This design was run with a modified .lib file in place of the original IHP SG13G2 PDK's. Gate delays, capacitances and power were changed (see the excerpt below), so these are not the results of the original IHP SG13G2. The PDK's .lef, .gds and wire RC files are unchanged.

**config.mk**
```make
export PLATFORM = ihp-sg13g2
export DESIGN_NAME = toggle_stream_monitor
export DESIGN_NICKNAME = d
export VERILOG_FILES = /design/src/rtl/tsm_pkg.sv /design/src/rtl/tsm_edge_detect.sv /design/src/rtl/toggle_stream_monitor.sv
export SDC_FILE = /design/constraint.sdc
export NUM_CORES = 1
export LEC_CHECK = 0
export BUFFER_PORTS_ARGS = -buffer_cell sg13g2_buf_4
export CAP_MARGIN = 20
export CORE_MARGIN = 22
export CORE_UTILIZATION = 45
export CTS_BUF_LIST = sg13g2_buf_4
export CTS_CLUSTER_SIZE = 4
export DETAILED_ROUTE_END_ITERATION = 10
export LIB_FILES = /design/modified/sg13g2_stdcell_typ_1p20V_25C.lib
export PLACE_DENSITY = 0.66
export SYNTH_ARGS = -nofsm -noshare
export SYNTH_HDL_FRONTEND = slang
export SYNTH_SLANG_ARGS = --single-unit
```
**constraint.sdc**
```tcl
create_clock -name clk -period 1.85 [get_ports clk]
set_input_delay 0.0925 -clock clk [delete_from_list [all_inputs] [get_ports clk]]
set_output_delay 0.0925 -clock clk [all_outputs]
set_load 0.02 [all_outputs]
```
**src/rtl/tsm_pkg.sv**
```systemverilog
// Shared types and helpers for the toggle stream monitor.
package tsm_pkg;

  typedef enum logic [1:0] {
    IDLE    = 2'd0,
    MEASURE = 2'd1,
    DRAIN   = 2'd2
  } state_t;

  // All-ones value of a width-bit counter, used as the saturation ceiling.
  function automatic logic [31:0] sat_max(input int unsigned width);
    return (32'd1 << width) - 32'd1;
  endfunction

endpackage

```
**src/rtl/tsm_edge_detect.sv**
```systemverilog
// Toggle detector for the q stream. Defining TSM_SYNC_EN inserts a 2-flop
// synchronizer ahead of detection for a q_in from another clock domain.
module tsm_edge_detect (
  input  logic clk,
  input  logic re,
  input  logic q_in,
  output logic toggle,
  output logic edge_pulse
);

  logic q_d;
  logic q_s;

`ifdef TSM_SYNC_EN
  logic [1:0] sync;

  always_ff @(posedge clk or negedge re) begin
    if (!re) sync <= '0;
    else     sync <= {sync[0], q_in};
  end

  assign q_d = sync[1];
`else
  assign q_d = q_in;
`endif

  // NOTE: sequential state uses non-blocking assignments so every flop samples
  // pre-edge values regardless of the order blocks are evaluated in.
  always_ff @(posedge clk or negedge re) begin
    if (!re) begin
      q_s        <= 1'b0;
      edge_pulse <= 1'b0;
    end else begin
      q_s        <= q_d;
      edge_pulse <= toggle;
    end
  end

  assign toggle = (q_d != q_s);

endmodule

```
**src/rtl/toggle_stream_monitor.sv**
```systemverilog
// Counts q_in toggles over back-to-back WIN_LEN-cycle windows and hands each
// count to a valid/ready consumer. Optional input synchronizer: TSM_SYNC_EN.
module toggle_stream_monitor
  import tsm_pkg::*;
#(
  parameter int CNT_W   = 8,
  parameter int WIN_LEN = 16
) (
  input  logic             clk,
  input  logic             re,
  input  logic             start,
  input  logic             stop,
  input  logic             q_in,
  output logic             edge_pulse,
  output logic [CNT_W-1:0] cnt_data,
  output logic             cnt_valid,
  input  logic             cnt_ready,
  output logic             overrun,
  output logic             busy
);

  localparam int               WIN_W    = $clog2(WIN_LEN);
  localparam logic [CNT_W-1:0] CNT_MAX  = CNT_W'(sat_max(CNT_W));
  localparam logic [WIN_W-1:0] WIN_LAST = WIN_W'(WIN_LEN - 1);

  state_t             state;
  logic [WIN_W-1:0]   win_cnt;
  logic [CNT_W-1:0]   tog_cnt;
  logic [CNT_W-1:0]   tog_next;
  logic               toggle;
  logic               close;
  logic               xfer;

  tsm_edge_detect u_edge (
    .clk        (clk),
    .re         (re),
    .q_in       (q_in),
    .toggle     (toggle),
    .edge_pulse (edge_pulse)
  );

  assign tog_next = (toggle && (tog_cnt != CNT_MAX)) ? tog_cnt + CNT_W'(1) : tog_cnt;
  assign close    = (state == MEASURE) && (win_cnt == WIN_LAST);
  assign xfer     = cnt_valid && cnt_ready;
  assign busy     = (state != IDLE);

  always_ff @(posedge clk or negedge re) begin
    if (!re) begin
      state     <= IDLE;
      win_cnt   <= '0;
      tog_cnt   <= '0;
      cnt_data  <= '0;
      cnt_valid <= 1'b0;
      overrun   <= 1'b0;
    end else begin
      // An accepted result drops valid unless a window close re-raises it below.
      if (xfer) cnt_valid <= 1'b0;

      case (state)
        IDLE: begin
          if (start && !stop) begin
            state   <= MEASURE;
            win_cnt <= '0;
            tog_cnt <= '0;
            overrun <= 1'b0;
          end
        end

        MEASURE: begin
          if (close) begin
            cnt_data  <= tog_next;
            cnt_valid <= 1'b1;
            if (cnt_valid && !cnt_ready) overrun <= 1'b1;
            win_cnt   <= '0;
            tog_cnt   <= '0;
          end else begin
            win_cnt <= win_cnt + WIN_W'(1);
            tog_cnt <= tog_next;
          end

          // Partial window is dropped; linger in DRAIN only while a result is
          // still owed to the consumer after this cycle.
          if (stop) begin
            win_cnt <= '0;
            tog_cnt <= '0;
            state   <= (close || (cnt_valid && !cnt_ready)) ? DRAIN : IDLE;
          end
        end

        DRAIN: begin
          if (xfer) state <= IDLE;
        end

        default: state <= IDLE;
      endcase
    end
  end

endmodule

```
**ihp-sg13g2_excerpts/config.mk**
```make
# From ihp-sg13g2/config.mk (excerpt)
# A value set with ?= is a default, which the design's own settings replace.
export DONT_USE_CELLS += \
sg13g2_lgcp_1 \
sg13g2_sighold \
sg13g2_slgcp_1 \
sg13g2_dfrbp_2
export IO_PLACER_V ?= Metal2
export IO_PLACER_H ?= Metal3
export CORE_MARGIN ?= 17.5
export PLACE_DENSITY ?= 0.65
export MIN_ROUTING_LAYER    ?= Metal2
export MAX_ROUTING_LAYER    ?= Metal5
```
**ihp-sg13g2_excerpts/tech.lef**
```lef
# From ihp-sg13g2/lef/sg13g2_tech.lef (excerpt)
LAYER Metal2
  TYPE ROUTING ;
  DIRECTION VERTICAL ;
  PITCH 0.48 ;
  WIDTH 0.20 ;
END Metal2
LAYER Metal3
  TYPE ROUTING ;
  DIRECTION HORIZONTAL ;
  PITCH 0.42 ;
  WIDTH 0.20 ;
END Metal3
LAYER Metal4
  TYPE ROUTING ;
  DIRECTION VERTICAL ;
  PITCH 0.48 ;
  WIDTH 0.20 ;
END Metal4
LAYER Metal5
  TYPE ROUTING ;
  DIRECTION HORIZONTAL ;
  PITCH 0.42 ;
  WIDTH 0.20 ;
END Metal5
# From ihp-sg13g2/lef/sg13g2_stdcell.lef (excerpt)
SITE CoreSite
  CLASS CORE ;
  SIZE 0.48 BY 3.78 ;
END CoreSite
```
**ihp-sg13g2_excerpts/setRC.tcl**
```tcl
# From ihp-sg13g2/setRC.tcl (excerpt)
# kohm/um and pF/um, for estimates until the routed wires are extracted.
set_layer_rc -layer Metal2 -resistance 2.53519E-03 -capacitance 1.69121E-04
set_layer_rc -layer Metal3 -resistance 1.54329E-03 -capacitance 1.82832E-04
set_layer_rc -layer Metal4 -resistance 6.31424E-04 -capacitance 1.66454E-04
set_layer_rc -layer Metal5 -resistance 6.84051E-04 -capacitance 8.57431E-05
set_wire_rc -signal -resistance 2.07259E-03 -capacitance 1.73072E-04
set_wire_rc -clock -resistance 2.48603E-03 -capacitance 1.44812E-04
```
**ihp-sg13g2_excerpts/modified/cells.lib**
```liberty
/* modified .lib (not the original values) */
/* Excerpt of the modified library that the flow read. It holds, for a selection of cell families,
   the type with the most instances after synthesis (run 1). It also covers part of the worst setup
   path after layout (run 1). Delay tables are given for some arcs of that path, cut to the rows and
   columns near its slews and loads. Of an arc's conditions, only those that set its delay on the
   path are kept. Further tables are examples, with their first few index points only. Other cells,
   attributes and tables are omitted. */
/* /design/modified/sg13g2_stdcell_typ_1p20V_25C.lib (modified) */
library (sg13g2_stdcell_typ_1p20V_25C) {
  delay_model : table_lookup;
  capacitive_load_unit (1,pf);
  leakage_power_unit : "1pW";
  time_unit : "1ns";
  voltage_unit : "1V";
  nom_voltage : 1.2;
  power_lut_template (POWER_7x7ds1) {
    variable_1 : input_transition_time;
    variable_2 : total_output_net_capacitance;
  }
  lu_table_template (TIMING_DELAY_7x7ds1) {
    variable_1 : input_net_transition;
    variable_2 : total_output_net_capacitance;
  }
  power_lut_template (passive_POWER_7x1ds1) {
    variable_1 : input_transition_time;
  }
  cell (sg13g2_a21o_1) {
    area : 12.7008;
    cell_leakage_power : 267.52;
    pin (X) {
      direction : "output";
      function : "((A1*A2)+B1)";
      internal_power () {
        related_pin : "B1";
        rise_power (POWER_7x7ds1) {
          index_1 ("0.0186, 0.0966, 0.174");
          index_2 ("0.001, 0.0234");
          values ( \
            "0.0061412, 0.0065501", \
            "0.00579136, 0.00613839", \
            "0.00579832, 0.00602943" \
          );
        }
      }
    }
    pin (A1) {
      direction : "input";
      capacitance : 0.00312522;
    }
    pin (A2) {
      direction : "input";
      capacitance : 0.00322844;
    }
    pin (B1) {
      direction : "input";
      capacitance : 0.00302637;
    }
  }
  cell (sg13g2_a22oi_1) {
    area : 10.8486;
    pin (Y) {
      direction : "output";
      function : "!((A1*A2)+(B1*B2))";
      timing () {
        related_pin : "B1";
        timing_sense : negative_unate;
        timing_type : combinational;
        when : "(A1 * !A2)";
        cell_rise (TIMING_DELAY_7x7ds1) {
          index_1 ("0.0186, 0.0966");
          index_2 ("0.001, 0.0234");
          values ( \
            "0.055872, 0.185499", \
            "0.0858417, 0.220722" \
          );
        }
      }
    }
    pin (A1) {
      direction : "input";
      capacitance : 0.00356915;
    }
    pin (A2) {
      direction : "input";
      capacitance : 0.00356004;
    }
    pin (B1) {
      direction : "input";
      capacitance : 0.00349355;
    }
    pin (B2) {
      direction : "input";
      capacitance : 0.0034677;
    }
  }
  cell (sg13g2_and2_1) {
    area : 9.072;
    cell_leakage_power : 349.529;
    pin (X) {
      direction : "output";
      function : "(A*B)";
      timing () {
        related_pin : "A";
        timing_sense : positive_unate;
        timing_type : combinational;
        cell_rise (TIMING_DELAY_7x7ds1) {
          index_1 ("0.0186, 0.0966");
          index_2 ("0.001, 0.0234, 0.039");
          values ( \
            "0.0444193, 0.0905049, 0.119786", \
            "0.0659864, 0.112724, 0.141954" \
          );
        }
      }
    }
    pin (A) {
      direction : "input";
      capacitance : 0.00305107;
    }
    pin (B) {
      direction : "input";
      capacitance : 0.00304334;
    }
  }
  cell (sg13g2_buf_2) {
    area : 9.072;
    cell_leakage_power : 288.657;
    pin (X) {
      direction : "output";
      function : "A";
      timing () {
        related_pin : "A";
        timing_sense : positive_unate;
        timing_type : combinational;
        cell_rise (TIMING_DELAY_7x7ds1) {
          index_1 ("0.0186, 0.0966");
          index_2 ("0.001, 0.0468");
          values ( \
            "0.0426119, 0.0959135", \
            "0.0710664, 0.125189" \
          );
        }
      }
    }
    pin (A) {
      direction : "input";
      capacitance : 0.00238353;
    }
  }
  cell (sg13g2_dfrbpq_1) {
    area : 48.9888;
    cell_leakage_power : 1199.71;
    pin (Q) {
      direction : "output";
      function : "IQ";
      timing () {
        related_pin : "CLK";
        timing_sense : non_unate;
        timing_type : rising_edge;
        cell_fall (TIMING_DELAY_7x7ds1) {
          index_1 ("0.0186, 0.0966, 0.174");
          index_2 ("0.001, 0.0234, 0.039");
          values ( \
            "0.126514, 0.171477, 0.199859", \
            "0.157353, 0.202419, 0.230914", \
            "0.178085, 0.223128, 0.251592" \
          );
        }
      }
    }
    pin (CLK) {
      direction : "input";
      capacitance : 0.00307434;
      internal_power () {
        rise_power (passive_POWER_7x1ds1) {
          index_1 ("0.0186, 0.0966, 0.174");
          values ( \
            "0.0166807, 0.0160974, 0.0161372" \
          );
        }
      }
    }
    pin (D) {
      direction : "input";
      capacitance : 0.00157578;
    }
    pin (RESET_B) {
      direction : "input";
      capacitance : 0.00564619;
    }
    ff (IQ,IQN) {
      clear : "RESET_B'";
      clocked_on : "CLK";
      next_state : "D";
    }
  }
  cell (sg13g2_inv_1) {
    area : 5.4432;
    cell_leakage_power : 179.559;
    pin (Y) {
      direction : "output";
      function : "!(A)";
      timing () {
        related_pin : "A";
        timing_sense : negative_unate;
        timing_type : combinational;
        cell_rise (TIMING_DELAY_7x7ds1) {
          index_1 ("0.0186, 0.0966, 0.174");
          index_2 ("0.001, 0.0234, 0.039");
          values ( \
            "0.0156292, 0.0645216, 0.0973841", \
            "0.0302734, 0.096808, 0.13098", \
            "0.0375891, 0.122383, 0.16054" \
          );
        }
      }
    }
    pin (A) {
      direction : "input";
      capacitance : 0.00346961;
    }
  }
  cell (sg13g2_mux2_1) {
    area : 18.144;
    cell_leakage_power : 601.067;
    pin (X) {
      direction : "output";
      function : "(!S*A0)+(S*A1)";
      timing () {
        related_pin : "A0";
        timing_sense : positive_unate;
        timing_type : combinational;
        cell_rise (TIMING_DELAY_7x7ds1) {
          index_1 ("0.0186, 0.0966");
          index_2 ("0.001, 0.0234, 0.039");
          values ( \
            "0.0738744, 0.139909, 0.181417", \
            "0.107082, 0.173428, 0.215026" \
          );
        }
      }
    }
    pin (A0) {
      direction : "input";
      capacitance : 0.00280836;
    }
    pin (A1) {
      direction : "input";
      capacitance : 0.00291346;
    }
    pin (S) {
      direction : "input";
      capacitance : 0.00510081;
    }
  }
  cell (sg13g2_nand2_1) {
    area : 7.2576;
    cell_leakage_power : 194.177;
    pin (Y) {
      direction : "output";
      function : "!(A*B)";
    }
    pin (A) {
      direction : "input";
      capacitance : 0.0034054;
    }
    pin (B) {
      direction : "input";
      capacitance : 0.00351418;
    }
  }
  cell (sg13g2_nand3_1) {
    area : 9.072;
    pin (Y) {
      direction : "output";
      function : "!(A*B*C)";
      timing () {
        related_pin : "C";
        timing_sense : negative_unate;
        timing_type : combinational;
        cell_fall (TIMING_DELAY_7x7ds1) {
          index_1 ("0.0966, 0.174, 0.3294");
          index_2 ("0.001, 0.0234, 0.039");
          values ( \
            "0.0613407, 0.165585, 0.234721", \
            "0.0739179, 0.185135, 0.255183", \
            "0.0912043, 0.218617, 0.2927" \
          );
        }
      }
    }
    pin (A) {
      direction : "input";
      capacitance : 0.00339813;
    }
    pin (B) {
      direction : "input";
      capacitance : 0.0035512;
    }
    pin (C) {
      direction : "input";
      capacitance : 0.00351542;
    }
  }
  cell (sg13g2_nor3_1) {
    area : 9.072;
    cell_leakage_power : 218.693;
    pin (Y) {
      direction : "output";
      function : "!(A+B+C)";
    }
    pin (A) {
      direction : "input";
      capacitance : 0.00316153;
    }
    pin (B) {
      direction : "input";
      capacitance : 0.00317337;
    }
    pin (C) {
      direction : "input";
      capacitance : 0.0030437;
    }
  }
  cell (sg13g2_nor4_2) {
    area : 21.7728;
    pin (Y) {
      direction : "output";
      function : "!(A+B+C+D)";
      timing () {
        related_pin : "B";
        timing_sense : negative_unate;
        timing_type : combinational;
        cell_rise (TIMING_DELAY_7x7ds1) {
          index_1 ("0.0966, 0.174, 0.3294, 0.6408");
          index_2 ("0.001, 0.0468");
          values ( \
            "0.112006, 0.346722", \
            "0.126041, 0.364771", \
            "0.14538, 0.398996", \
            "0.168713, 0.45989" \
          );
        }
      }
    }
    pin (A) {
      direction : "input";
      capacitance : 0.00604682;
    }
    pin (B) {
      direction : "input";
      capacitance : 0.00600302;
    }
    pin (C) {
      direction : "input";
      capacitance : 0.00595566;
    }
    pin (D) {
      direction : "input";
      capacitance : 0.00581067;
    }
  }
  cell (sg13g2_o21ai_1) {
    area : 9.072;
    cell_leakage_power : 267.21;
    pin (Y) {
      direction : "output";
      function : "!((A1+A2)*B1)";
      timing () {
        related_pin : "A1";
        timing_sense : negative_unate;
        timing_type : combinational;
        cell_rise (TIMING_DELAY_7x7ds1) {
          index_1 ("0.0186, 0.0966");
          index_2 ("0.001, 0.0234");
          values ( \
            "0.0601573, 0.201264", \
            "0.0858135, 0.230429" \
          );
        }
      }
      internal_power () {
        related_pin : "B1";
        rise_power (POWER_7x7ds1) {
          index_1 ("0.0186, 0.0966");
          index_2 ("0.001, 0.0234, 0.039");
          values ( \
            "0.00163983, 0.00213711, 0.00212973", \
            "0.00149133, 0.00190857, 0.0019463" \
          );
        }
      }
    }
    pin (A1) {
      direction : "input";
      capacitance : 0.00320297;
    }
    pin (A2) {
      direction : "input";
      capacitance : 0.00317357;
    }
    pin (B1) {
      direction : "input";
      capacitance : 0.00304915;
    }
  }
  cell (sg13g2_or3_1) {
    area : 12.7008;
    cell_leakage_power : 169.473;
    pin (X) {
      direction : "output";
      function : "(A+B+C)";
      timing () {
        related_pin : "A";
        timing_sense : positive_unate;
        timing_type : combinational;
        cell_rise (TIMING_DELAY_7x7ds1) {
          index_1 ("0.0186, 0.0966");
          index_2 ("0.001, 0.0234");
          values ( \
            "0.0406705, 0.0832841", \
            "0.0664285, 0.109291" \
          );
        }
      }
    }
    pin (A) {
      direction : "input";
      capacitance : 0.00243858;
    }
    pin (B) {
      direction : "input";
      capacitance : 0.00237597;
    }
    pin (C) {
      direction : "input";
      capacitance : 0.0022589;
    }
  }
  cell (sg13g2_xnor2_1) {
    area : 14.5152;
    cell_leakage_power : 338.895;
    pin (Y) {
      direction : "output";
      function : "!(A^B)";
      timing () {
        related_pin : "B";
        timing_sense : positive_unate;
        timing_type : combinational;
        when : "A";
        cell_fall (TIMING_DELAY_7x7ds1) {
          index_1 ("0.0186, 0.0966, 0.174");
          index_2 ("0.0234, 0.039");
          values ( \
            "0.172981, 0.240421", \
            "0.209478, 0.277151", \
            "0.232742, 0.300391" \
          );
        }
      }
    }
    pin (A) {
      direction : "input";
      capacitance : 0.00624019;
    }
    pin (B) {
      direction : "input";
      capacitance : 0.00564802;
    }
  }
}
```
# results with the modified .lib
Word level (Yosys, flattened, before mapping)
Cells that the tools add are included.
{"block": "totals", "reg_bits": 26, "inputBits": 6, "out_inout_bits": 12, "wordCells": 56}
{"block": "op_classes", "n_addsub": 2, "eq_ne": 10, "muxes": 21, "reduce_logical": 15}
{"cell": "$mux W8", "count": 4}
{"cell": "$pmux W8 S2", "count": 1}
{"cell": "$mux W4", "count": 3}
{"cell": "$add A8 B1 Y8 const B", "count": 1}
{"cell": "$mux W2", "count": 4}
{"cell": "$ne A2 B2 Y1 const B", "count": 4}
{"cell": "$ne A8 B8 Y1 const B", "count": 1}
{"cell": "$pmux W4 S2", "count": 1}
{"cell": "$mux W1", "count": 6}
{"cell": "$pmux W2 S3", "count": 1}
{"cell": "$logic_and A1 B1 Y1", "count": 5}
{"cell": "$add A4 B1 Y4 const B", "count": 1}
{"cell": "$eq A4 B4 Y1 const B", "count": 1}
{"cell": "$reduce_and A2 Y1", "count": 2}
{"cell": "$reduce_and A4 Y1", "count": 1}
{"cell": "$reduce_bool A2 Y1", "count": 2}
{"cell": "$reduce_and A3 Y1", "count": 1}
{"cell": "$eq A2 B1 Y1 const B", "count": 1}
{"cell": "$eq A2 B2 Y1 const B", "count": 1}
{"cell": "$logic_not A1 Y1", "count": 2}
{"cell": "$logic_not A2 Y1", "count": 1}
{"cell": "$ne A2 B1 Y1 const B", "count": 1}
{"cell": "$pmux W1 S2", "count": 1}
{"cell": "$logic_or A1 B1 Y1", "count": 1}
{"cell": "$ne A1 B1 Y1", "count": 1}

Depth between registers and ports, before layout
Gate-level depths: netlist (run 1).
{"block": "depth", "depth_word": 6, "depth_mapped": 6, "mapped_depth_nobuf": 5}

Modules after synthesis
A second synthesis (run 1) with hierarchy kept.
{"block": "hier_totals", "cells_unflattened": 133, "hier_area_um2": 2329.6}
{"mod": "toggle_stream_monitor", "instances": 1, "cells_per_inst": 130, "area_per_inst_um2": 2217.1}
{"mod": "tsm_edge_detect", "instances": 1, "cells_per_inst": 3, "area_per_inst_um2": 112.5}

Least setup slack after synthesis (run 1)
No wires, ideal clock.
{"block": "synth_timing", "kind": "flip-flop to flip-flop", "start": "reg u_edge.q_s", "end": "reg cnt_data[5]", "setup_time_ns": 0.100, "t_arrival_ns": 0.719, "required_ns": 1.750, "path_slack_ns": 1.032, "path_stages_with_launch": 5, "n_path_buf": 0, "synth_period_minus_slack_ns": 0.818, "cell_sequence": "dfrbpq_1 > xnor2_1 > nor4_2 > xnor2_1 > o21ai_1"}
{"block": "synth_between", "elab_chain_len": 3}
{"item": "start, declared", "line_no": "tsm_edge_detect.sv:12", "text": "logic q_s;"}
{"item": "start signal, assigned", "line_no": "tsm_edge_detect.sv:34", "text": "q_s <= q_d;"}
{"item": "$ne A1 B1 Y1", "line_no": "tsm_edge_detect.sv:39", "text": "assign toggle = (q_d != q_s);"}
{"item": "$logic_and A1 B1 Y1", "line_no": "toggle_stream_monitor.sv:42", "text": "assign tog_next = (toggle && (tog_cnt != CNT_MAX)) ? tog_cnt + CNT_W'(1) : tog_cnt;"}
{"item": "$mux W8", "line_no": "toggle_stream_monitor.sv:42"}
{"item": "end signal, assigned", "line_no": "toggle_stream_monitor.sv:71", "text": "cnt_data <= tog_next;"}
{"item": "end, declared", "line_no": "toggle_stream_monitor.sv:15", "text": "output logic [CNT_W-1:0] cnt_data,"}
Every way passes these cells.
A chain may end at the register's enable or synchronous reset.

Worst setup path after layout (run 1)
{"block": "layout_timing", "start": "reg u_edge.q_s", "end": "reg cnt_data[7]"}
Same word-level chain as after synthesis.

Use of the excerpt's cells after synthesis (run 1)
{"cell_type": "dfrbpq_1", "count": 26, "area_um2": 1273.7}
{"cell_type": "o21ai_1", "count": 14, "area_um2": 127.0}
{"cell_type": "nand2_1", "count": 13, "area_um2": 94.3}
{"cell_type": "a21o_1", "count": 11, "area_um2": 139.7}
{"cell_type": "inv_1", "count": 8, "area_um2": 43.5}
{"cell_type": "nand3_1", "count": 6, "area_um2": 54.4}
{"cell_type": "nor3_1", "count": 6, "area_um2": 54.4}
{"cell_type": "and2_1", "count": 5, "area_um2": 45.4}
{"cell_type": "buf_2", "count": 5, "area_um2": 45.4}
{"cell_type": "xnor2_1", "count": 4, "area_um2": 58.1}
{"cell_type": "nor4_2", "count": 2, "area_um2": 43.5}
{"cell_type": "mux2_1", "count": 2, "area_um2": 36.3}
{"cell_type": "or3_1", "count": 2, "area_um2": 25.4}
{"cell_type": "a22oi_1", "count": 2, "area_um2": 21.7}
{"cell_type": "types not in the excerpt (11)", "count": 35, "area_um2": 352.0}
{"cell_type": "total", "count": 141, "area_um2": 2414.9}

Cell delays on the worst setup path of the routed design (run 1)
Extracted parasitics: loads include the wires, and delays are computed at the effective capacitance, not at the whole load.
{"block": "layout_path_start", "kind": "flip-flop to flip-flop", "launch_clk_at_ns": 0.1440}
{"cell_type": "dfrbpq_1", "arc": "CLK -> Q", "edges": "rise -> fall", "wire_delay_in_ns": 0.0000, "input_transition_ns": 0.0377, "load_pF": 0.0163, "arc_delay_ns": 0.1646}
{"cell_type": "xnor2_1", "arc": "B -> Y", "edges": "fall -> fall", "wire_delay_in_ns": 0.0002, "input_transition_ns": 0.0476, "load_pF": 0.0338, "arc_delay_ns": 0.2315}
{"cell_type": "nor4_2", "arc": "B -> Y", "edges": "fall -> rise", "wire_delay_in_ns": 0.0005, "input_transition_ns": 0.2200, "load_pF": 0.0224, "arc_delay_ns": 0.2452}
{"cell_type": "nand3_1", "arc": "C -> Y", "edges": "rise -> fall", "wire_delay_in_ns": 0.0004, "input_transition_ns": 0.2107, "load_pF": 0.0086, "arc_delay_ns": 0.1171}
{"cell_type": "a22oi_1", "arc": "B1 -> Y", "edges": "fall -> rise", "wire_delay_in_ns": 0.0001, "input_transition_ns": 0.0780, "load_pF": 0.0041, "arc_delay_ns": 0.0974}
{"block": "layout_capture", "t_arrival_ns": 1.0012, "required_ns": 1.8902, "path_slack_ns": 0.8890}

# results with the modified .lib
==> results by group, run 1 <==
Detailed routing
  – Vias: roughly 1100
  – WL final: 3.86 mm
  – # DRC: 0
  – Drt pass-1 iters: 4
  – DR WL/cell: ~24 µm
  – Routed Antenna Nets: 0
  – 1st-iter DRT viols: 90
  – Via density: around 6.4

Timing
  – Max Transition Viols Final: 0
  – Setup_tns: 0 ps
  – Max-Slew Margin vs Limit: 0.873
  – Slew @ Worst Pin: around 320 ps
  – RSZ-0062 raised after global routing: false
  – Min Clock Period, post-route: 961 ps
  – Hold Vio Cnt, Final: 0
  – Peak Freq: 1040 MHz
  – Tcrit/Tclk final: 0.519
  – Setup Viol. Count Final: 0
  – Final Skew: 5.23 ps
  – Max-fanout violation count: 0

Clock tree
  – Setup Fix Bufs, Post-CTS: 0
  – Max clock buf depth: 2
  – Worst-Skew Late Latency: 150 ps
  – CTS tree: built
  – Post-CTS Resized: 0
  – Total CTS buffers: 5
  – Hold Buf Count CTS: 0
  – Clock-pin slew on the worst setup and hold paths: 40 ps
  – Htree depth: 2
  – Root Buffer: buf_4
  – Sink Count: 26

Floorplan
  – I/O pin total: 18
  – Core area: 0.00524 mm²
  – Die span in y: 117 µm
  – Initial core utilization: 0.461
  – Num rows: 19
  – Overall die area: roughly 0.014 mm²
  – Die width: 117 µm
  – # Taps: 0

Run
  – Max-Cap Viols: 0

Power and ir drop
  – Peak VDD IR: roughly 0.0027 V
  – Total power: 1.49 mW
  – Leakage power: around 400 nW
  – PwrDens: between 500 and 600 mW/mm²

GRT
  – GRT Residual Overflow: 0
  – Number of global-route vias before repair: 1049
  – First-pass GRT wire length: 6.41 mm
  – Largest net degree at the start of global routing: 9
  – Initial antenna violation count: 0
  – Tot GR Track Use: 0.0425

Cells and area
  – Nets: 170
  – Most frequent cells in the layout: dfrbpq_1 (26), buf_4 (24), o21ai_1 (14)
  – Layout cell share with drive strength beyond 1: 0.165
  – Multi-input gate area: 0.00104 mm²
  – Fillers: 306
  – Layout Area Growth over Synthesis: 13.7%
  – Register area: 0.00127 mm²
  – Fin area: 0.00275 mm²
  – Diode count: 0
  – Most common cell after layout, fill and taps aside: dfrbpq_1
  – Final core utilization: 0.524

Critical path
  – Slowest stage delay, CP: 250 ps
  – WP data arrival: 1000 ps
  – WP buf/inv: 0
  – Critical Path Fanout Max: 6
  – Worst path top cell family by delay: simple AND/OR/NAND/NOR gates
  – Critical path data required time: 1890 ps
  – Critical path cell sequence: xnor2_1 -> nor4_2 -> nand3_1 -> a22oi_1
  – Crit-path slowest cell: nor4_2
  – Startpoint types: register
  – Crit path capture type: register
  – CP Class: register to register

Logic synthesis
  – Distinct cells, synth: 25
  – Syn avg cell area: around 17 µm²
  – Synth Cell Area: 0.00241 mm²
  – Sequential area share after synthesis: 0.527
  – Post-Syn Instances: 141
  – Syn. warnings: 1
  – Syn Nets: 147
  – Primary FF master, synth: dfrbpq_1
  – Synthesized flop and latch total: 26

Place
  – Placed cell areas: 0.00265 mm²
  – Gpl congestion: 0.478
  – Detail Placement HPWL: 2.99 mm
  – # port buffers: 17

Hold path
  – Class of the most critical hold timing path: input pin to register

Outcome
  – Status: complete, no violations
## logic make-up (layout without fill, tap and decap cells)
logic type	Yosys count	count (layout)	synth area share
AOI/OAI and AO/OA	37	37	0.162
xor gates and xnor gates	5	5	0.0301
buffers and inverters	15	38	0.0428
DFF	26	26	0.527
muxes	2	2	0.0150
and+or+nand+nor	56	56	0.223
## sequential cells by signal, indices dropped and copies added, names as in the netlist
name,count
tog_cnt,8
u_edge.q_s,1
overrun,1
cnt_valid,1
cnt_data,8
win_cnt,4
u_edge.edge_pulse,1
state,2
## report_power, final
part	internal (mW)	switching, mW	total, mW
combinational	0.0266	0.0377	0.0644
clock	0.150	0.124	0.275
sequential	1.15	0.00995	1.16
## worst register-to-register path, stage delays in order (launching register included)
cell and delay, ps:
dfrbpq_1 160, xnor2_1 230, nor4_2 250, nand3_1 120, a22oi_1 100
## synthesized netlist by cell type (3+ instances only)
| cell type | n | area, µm² |
|---|---|---|
| dfrbpq_1 | 26 | 1270 |
| o21ai_1 | 14 | 127 |
| nand2_1 | 13 | 94.3 |
| a21o_1 | 11 | 140 |
| a21oi_1 | 8 | 72.6 |
| inv_1 | 8 | 43.5 |
| nand2b_1 | 8 | 72.6 |
| nand3_1 | 6 | 54.4 |
| nor3_1 | 6 | 54.4 |
| and2_1 | 5 | 45.4 |
| buf_2 | 5 | 45.4 |
| nor2_1 | 5 | 36.3 |
| xnor2_1 | 4 | 58.1 |
| and3_1 | 3 | 38.1 |
## stage by stage
step / hold WS (ps) / std cells / setup slack, ps
6_report: 24.0 / 164 / 889
5_1_grt: 10.8 / 164 / 805
4_1_cts: 19.3 / 164 / 887
3_5_place_dp: 176 / 157 / 895
3_3_place_gp: 174 / 157 / 891
2_1_floorplan: 119 / 141 / 1030
## layout make-up
cell class / count / area share
clock buffers: 7 / 0.0370
inverters: 8 / 0.0159
multi-input cells: 100 / 0.378
flip-flops and latches: 26 / 0.464
repair buffers: 23 / 0.106
## per-layer routing
layer	global-route usage	wire [µm]	part of all wire	vias up
Metal1	-	-	-	555
Metal2	0.115	2120	0.55	472
Metal3	0.0617	1620	0.42	28
Metal4	0	120	0.031	2
Metal5	0	2	0.00052	-
## worst paths after layout
kind / depth (start not counted) / slack (ps) / from / end
setup / recovery: 4 / 890 / u_edge.q_s / cnt_data[7]
hold / removal: 1 / 20 / q_in / u_edge.q_s
hold reg to reg: 2 / 230 / cnt_data[6] / cnt_data[6]
setup reg to reg: 4 / 890 / u_edge.q_s / cnt_data[7]
min in group asynchronous: 1 / 110 / re / cnt_data[0]
max in group asynchronous: 2 / 1520 / re / win_cnt[2]
No activity file was read; power rests on OpenSTA's default activity.
==> run 2, diff against run 1 <==
--- a/config.mk
+++ b/config.mk
@@ -13,7 +13,7 @@
 export CTS_CLUSTER_SIZE = 4
 export DETAILED_ROUTE_END_ITERATION = 10
 export LIB_FILES = /design/modified/sg13g2_stdcell_typ_1p20V_25C.lib
-export PLACE_DENSITY = 0.66
+export PLACE_DENSITY = 0.68
 export SYNTH_ARGS = -nofsm -noshare
 export SYNTH_HDL_FRONTEND = slang
 export SYNTH_SLANG_ARGS = --single-unit
==> constraint.sdc (replaced) <==
create_clock -name clk -period 0.8 [get_ports clk]
set_input_delay 0.04 -clock clk [delete_from_list [all_inputs] [get_ports clk]]
set_output_delay 0.04 -clock clk [all_outputs]
set_load 0.02 [all_outputs]
# results with the modified .lib
==> run 2 against run 1 <==
Effect of this change:
- clock skew fell by 1.4 ps
- sequential cell count unchanged
- die area did not move
- critical path type unchanged
- largest cell class unchanged
- highest routed layer is now Metal4
==> results by group, run 2 (synthesis gave the netlist of run 1 again) <==
Outcome
  – Status: complete, no violations

Detailed routing
  – Routed Antenna Nets: 0
  – WL Metal3: about 1.7 mm
  – Metal4 wire len: just over 80 µm
  – DR WL/cell: around 21 µm
  – # DRC: 0
  – Vias: around 1200
  – 1st-iter DRT viols: between 70 and 80
  – Drt pass-1 iters: 4
  – WL final: approximately 4.3 mm
  – Metal2 wire length: 2.56 mm
  – Via density: ~5.9

Floorplan
  – I/O pin total: 18
  – Num rows: 19
  – Die span in y: 117 µm
  – Overall die area: 0.0137 mm²
  – Die width: 117 µm
  – Initial core utilization: 0.461
  – Core area: 0.00524 mm²
  – # Taps: 0

GRT
  – GRT Residual Overflow: 0
  – Tot GR Track Use: 0.0451
  – Largest net degree at the start of global routing: 9
  – Number of global-route vias before repair: approximately 1200
  – Initial antenna violation count: 0
  – First-pass GRT wire length: just under 7 mm

Critical path
  – Startpoint types: register
  – FF-to-FF path depth: 7
  – Crit path to: cnt_data[6]
  – WP data arrival: 850 ps
  – Critical path data required time: 850 ps
  – Crit path capture type: register
  – Crit path launch: tog_cnt[0]
  – Reg-to-reg slack, setup: 5 ps
  – Critical Path Fanout Max: 3
  – R2R Path Start: tog_cnt[0]
  – Worst R2R End: cnt_data[6]
  – CP Class: register to register

Place
  – Detail Placement HPWL: 3.37 mm
  – Placed cell areas: 0.00289 mm²
  – Gpl congestion: 0.487
  – # port buffers: 17

Power and ir drop
  – Peak VDD IR: 0.00927 V
  – Gate power share: 0.058
  – Clk pwr share: 0.195
  – Reg power frac: 0.747
  – Int Pwr: 3.15 mW
  – Leakage power: 352 nW
  – PwrDens: 1140 mW/mm²
  – Switching portion of total power: 0.119
  – Sw power: 424 µW

Cells and area
  – Fillers: 275
  – Biggest regs: cnt_data (8), tog_cnt (8), win_cnt (4)
  – Final core utilization: 0.597
  – Most common cell after layout, fill and taps aside: buf_1
  – Most frequent cells in the layout: buf_1 (30), buf_4 (26), dfrbpq_1 (16)
  – Layout cell share with drive strength beyond 1: 0.261
  – Diode count: 0
  – Nets: 208
  – Fin area: 0.00313 mm²
  – Layout Area Growth over Synthesis: 29.6%

Clock tree
  – CTS tree: built
  – Sink Count: 26
  – Max clock buf depth: 2
  – Htree depth: 2
  – Total CTS buffers: 5
  – Worst-Skew Late Latency: about 150 ps
  – Clock-pin slew on the worst setup and hold paths: 40 ps
  – Root Buffer: buf_4

Timing
  – Hold Vio Cnt, Final: 0
  – Min Clock Period, post-route: 795 ps
  – Max Transition Viols Final: 0
  – Tcrit/Tclk final: 0.993
  – RSZ-0062 raised after global routing: true
  – Peak Freq: 1260 MHz
  – Max-fanout violation count: 0
  – Slew @ Worst Pin: between 150 and 200 ps
  – Hold WS: approximately 45 ps
  – Max-Slew Margin vs Limit: 0.922
  – Setup Viol. Count Final: 0
  – Final Skew: slightly below 4 ps

Hold path
  – Class of the most critical hold timing path: input pin to asynchronous set/reset pin

Run
  – Max-Cap Viols: 0
-- run 2: cell count changes in the layout (fill, tap and decap cells not counted) --
| cell | change |
|---|---|
| buf_8 | +1 |
| dlygate4sd3_1 | +2 |
| a21oi_1 | -1 |
| inv_2 | +1 |
| buf_1 | +24 |
| nor3_1 | -1 |
| dfrbpq_2 | +10 |
| buf_4 | +2 |
| nor3_2 | +1 |
| inv_1 | -1 |
| dfrbpq_1 | -10 |
| buf_2 | +10 |
| a21oi_2 | +1 |
-- run 2: worst min-delay path by stage --
stage	startpoint	endpoint	slack, ps
after floorplan	q_in	u_edge.q_s	70
after global placement	q_in	u_edge.q_s	120
after detailed placement	q_in	u_edge.q_s	120
after CTS	stop	state[0]	3
after global routing	re	cnt_data[2]	40
final	re	cnt_data[2]	50
-- run 2: metrics by stage --
step / power [mW] / worst slack, ps / instances / TNS (ps)
detailed placement: 2.88 / -2.16 / 188 / -2.49
global placement: 2.88 / 24.6 / 188 / 0
global route: 3.66 / -37.1 / 203 / -136
floorplan: 2.78 / -10.2 / 141 / -11.3
finish: 3.57 / 5.39 / 203 / 0
CTS: 3.58 / 1.53 / 197 / 0
-- run 2: layout make-up --
class                   count  area, µm²  area share
clock buffers               8        116      0.0371
inverters                   8       45.4      0.0145
multi-input cells         100       1050       0.336
flip-flops and latches     26       1290       0.413
repair buffers             61        626       0.200
-- run 2: repair_timing --
action / CTS / global route
endpoints found under the hold margin: 1 / 1
hold buffers: 1 / 1
pin swaps: 1 / 12
setup buffers: 0 / 5
resized for setup: 1 / 17
endpoints found under the setup margin: 3 / 14
gates cloned: 0 / 0
-- run 2: metal layers --
layer / GRT usage / part of all wire / up-vias
Metal5: 0 / 0 / -
Metal4: 0.00173 / 0.019 / 0
Metal3: 0.0651 / 0.39 / 16
Metal2: 0.121 / 0.59 / 541
Metal1: - / - / 636
-- run 2: critical path: stages, from the launching register on --
cell      delay, ps
dfrbpq_1        160
nand4_1          90
buf_2            80
buf_1            60
nor4_2           90
buf_2            80
xnor2_1          90
o21ai_1          60
-- run 2: power by group through the flow --
stage	Sequential, mW	Combinational, mW	Clock [mW]
4_1_cts	2.66	0.196	0.717
2_1_floorplan	2.70	0.0819	0
3_3_place_gp	2.69	0.186	0
6_report	2.67	0.206	0.696
5_1_grt	2.67	0.224	0.765
3_5_place_dp	2.69	0.192	0
==> run 3, diff against run 2 <==
--- a/config.mk
+++ b/config.mk
@@ -5,15 +5,18 @@
 export SDC_FILE = /design/constraint.sdc
 export NUM_CORES = 1
 export LEC_CHECK = 0
+export ABC_AREA = 1
 export BUFFER_PORTS_ARGS = -buffer_cell sg13g2_buf_4
 export CAP_MARGIN = 20
 export CORE_MARGIN = 22
 export CORE_UTILIZATION = 45
 export CTS_BUF_LIST = sg13g2_buf_4
+export CTS_CLUSTER_DIAMETER = 50
 export CTS_CLUSTER_SIZE = 4
 export DETAILED_ROUTE_END_ITERATION = 10
+export HOLD_SLACK_MARGIN = 0.15
 export LIB_FILES = /design/modified/sg13g2_stdcell_typ_1p20V_25C.lib
-export PLACE_DENSITY = 0.68
+export PLACE_DENSITY = 0.69
 export SYNTH_ARGS = -nofsm -noshare
 export SYNTH_HDL_FRONTEND = slang
 export SYNTH_SLANG_ARGS = --single-unit
# results with the modified .lib
==> run 3 against run 2 <==
Effect of this change:
- sequential power is 13% higher
- utilization grew 2.0 points
- synthesized area down 6.7%
- fmax up 5.9%
- critical path depth increased by 1
- largest power group unchanged
==> results by group, run 3 <==
Detailed routing
  – Drt pass-1 iters: 4
  – Via density: 5.28
  – 1st-iter DRT viols: 46
  – WL final: 3.83 mm
  – DR WL/cell: approximately 19 µm
  – # DRC: 0
  – Routed Antenna Nets: 0
  – Metal2 wire length: 2.24 mm
  – Vias: 1082
  – Metal4 wire len: 98 µm
  – WL Metal3: 1.49 mm

Timing
  – RSZ-0062 raised after global routing: true
  – Hold Vio Cnt, Final: 0
  – Peak Freq: 1330 MHz
  – Slew @ Worst Pin: 190 ps
  – Tcrit/Tclk final: 0.938
  – Final setup margin: 49.4 ps
  – Final Skew: 3.66 ps
  – Max Transition Viols Final: 0
  – Max-fanout violation count: 0
  – Max-Slew Margin vs Limit: 0.924
  – Setup Viol. Count Final: 0
  – Min Clock Period, post-route: between 700 and 800 ps

Critical path
  – Crit-path slowest cell: dfrbpq_2
  – Slowest stage delay, CP: 150 ps
  – Startpoint types: register
  – Crit path capture type: register
  – Cell repeated most along the worst path: nand2_1
  – Critical path data required time: 840 ps
  – Critical Path Fanout Max: 3
  – Critical path cell sequence: nand2_2 -> nor2_1 -> nand2_1 -> nand4_1 -> buf_1 -> xnor2_1 -> nand2_1 -> o21ai_1
  – WP data arrival: 800 ps
  – CP Class: register to register

Floorplan
  – Num rows: 18
  – Core area: 0.00480 mm²
  – Die span in y: 115 µm
  – Overall die area: 0.0132 mm²
  – # Taps: 0
  – Initial core utilization: 0.469
  – I/O pin total: 18
  – Die width: approximately 110 µm

Logic synthesis
  – Syn avg cell area: 15.3 µm²
  – Compound-Gate Fraction of Synth Area: 0.0894
  – Most frequent cell after synthesis: nand2_1
  – Distinct cells, synth: 18
  – Post-Syn Instances: roughly 150
  – Largest family of logic cells by synthesized area: simple AND/OR/NAND/NOR gates
  – Xor-xnor portion of the synthesized cell area: 0.0193
  – Syn. warnings: 1
  – Synthesized flop and latch total: 26
  – Synth top area share: 0.565
  – Mux share of post-synthesis cell area: 0.00805
  – Simple-gate area share of the yosys netlist: 0.240
  – Cell taking the most area after synthesis: dfrbpq_1
  – Sequential area share after synthesis: 0.565
  – Synth Cell Area: 0.00225 mm²
  – Largest cells by area after synthesis: dfrbpq_1 (57%), nand2_1 (11%), inv_1 (6.0%)
  – Primary FF master, synth: dfrbpq_1
  – Top cells by count, synth: nand2_1 (34), dfrbpq_1 (26), inv_1 (25)
  – Syn Nets: 153

Place
  – # port buffers: 17
  – Pre-CTS WS: 16.6 ps
  – Detail Placement HPWL: between 2 and 3 mm
  – Gpl congestion: 0.482
  – Placed cell areas: ~0.0027 mm²

Cells and area
  – Most frequent cells in the layout: nand2_1 (28), buf_1 (26), inv_1 (25)
  – Nets: 211
  – Layout cell share with drive strength beyond 1: 0.273
  – Biggest regs: cnt_data (8), tog_cnt (8), win_cnt (4)
  – Layout Area Growth over Synthesis: 31.6%
  – Diode count: 0
  – Fin area: 0.00296 mm²
  – Most common cell after layout, fill and taps aside: nand2_1

GRT
  – Tot GR Track Use: 0.0436
  – First-pass GRT wire length: approximately 6.0 mm
  – Number of global-route vias before repair: 1020
  – Initial antenna violation count: 0
  – GRT Residual Overflow: 0
  – Largest net degree at the start of global routing: 9

Outcome
  – Status: complete, no violations

Clock tree
  – Clock-pin slew on the worst setup and hold paths: roughly 40 ps
  – Worst-Skew Late Latency: 150 ps
  – Htree depth: 2
  – Root Buffer: buf_4
  – Max clock buf depth: 2
  – Total CTS buffers: 5
  – Sink Count: 26
  – CTS tree: built

Power and ir drop
  – PwrDens: roughly 1500 mW/mm²
  – Leakage power: 305 nW
  – Total power: 4.35 mW
  – Peak VDD IR: 0.0139 V

Hold path
  – Class of the most critical hold timing path: register to register

Run
  – Max-Cap Viols: 0
==> run 3: critical path, delay by kind of cell, from the launching register on <==
family | cells | cell delay (ps)
and+or+nand+nor | 5 | 280
AOI/OAI and AO/OA | 1 | 30
DFF | 1 | 150
buffers and inverters | 1 | 80
xor gates and xnor gates | 1 | 110
==> run 3: path summary, 6_finish.rpt <==
path	from	endpoint	depth (start not counted)	slack, ps
max reg2reg	tog_cnt[0]	tog_cnt[3]	8	50
min reg2reg	cnt_data[6]	cnt_data[6]	2	240
max in group asynchronous	re	u_edge.edge_pulse	3	240
min in group asynchronous	re	win_cnt[3]	2	330
max	tog_cnt[0]	tog_cnt[3]	8	50
min	cnt_data[6]	cnt_data[6]	2	240
==> run 3: report_power, final <==
part           switching [mW]  internal (mW)
sequential             0.0615           2.95
clock                   0.284          0.347
combinational           0.399          0.304
==> run 3: repair_timing <==
item / 4_1_cts / 5_1_grt
hold endpoints to repair: 12 / 0
setup buffers: 0 / 6
hold buffers: 6 / 0
endpoints found under the setup margin: 0 / 20
resized for setup: 0 / 15
==> run 3: cells by family after synthesis <==
family,after synthesis
flip-flops,26
AO/OA/AOI/OAI,22
multiplexers,1
XOR/XNOR,3
buffers and inverters,30
AND/OR/NAND/NOR,65
==> run 3: metrics by stage <==
stage	hold WS (ps)	std cells	util	setup TNS (ps)
2_1_floorplan	66.4	147	-	0
3_3_place_gp	116	186	0.554	0
3_5_place_dp	117	186	0.554	0
4_1_cts	240	199	0.596	0
5_1_grt	250	205	0.618	-47.0
6_report	239	205	0.618	0
==> run 3: layout make-up <==
class                           instances  area (µm²)
Fill cell                             264        1840
Sequential cell                        26        1290
Multi-Input combinational cell         91         835
Timing Repair Buffer                   51         566
Inverter                               30         176
Clock buffer                            7         102
==> run 3: routing by layer <==
layer,GRT usage,vias up,share of wire
Metal3,0.0620,23,0.39
Metal2,0.120,462,0.58
Metal1,-,597,-
Metal5,0,-,0
Metal4,0,0,0.026
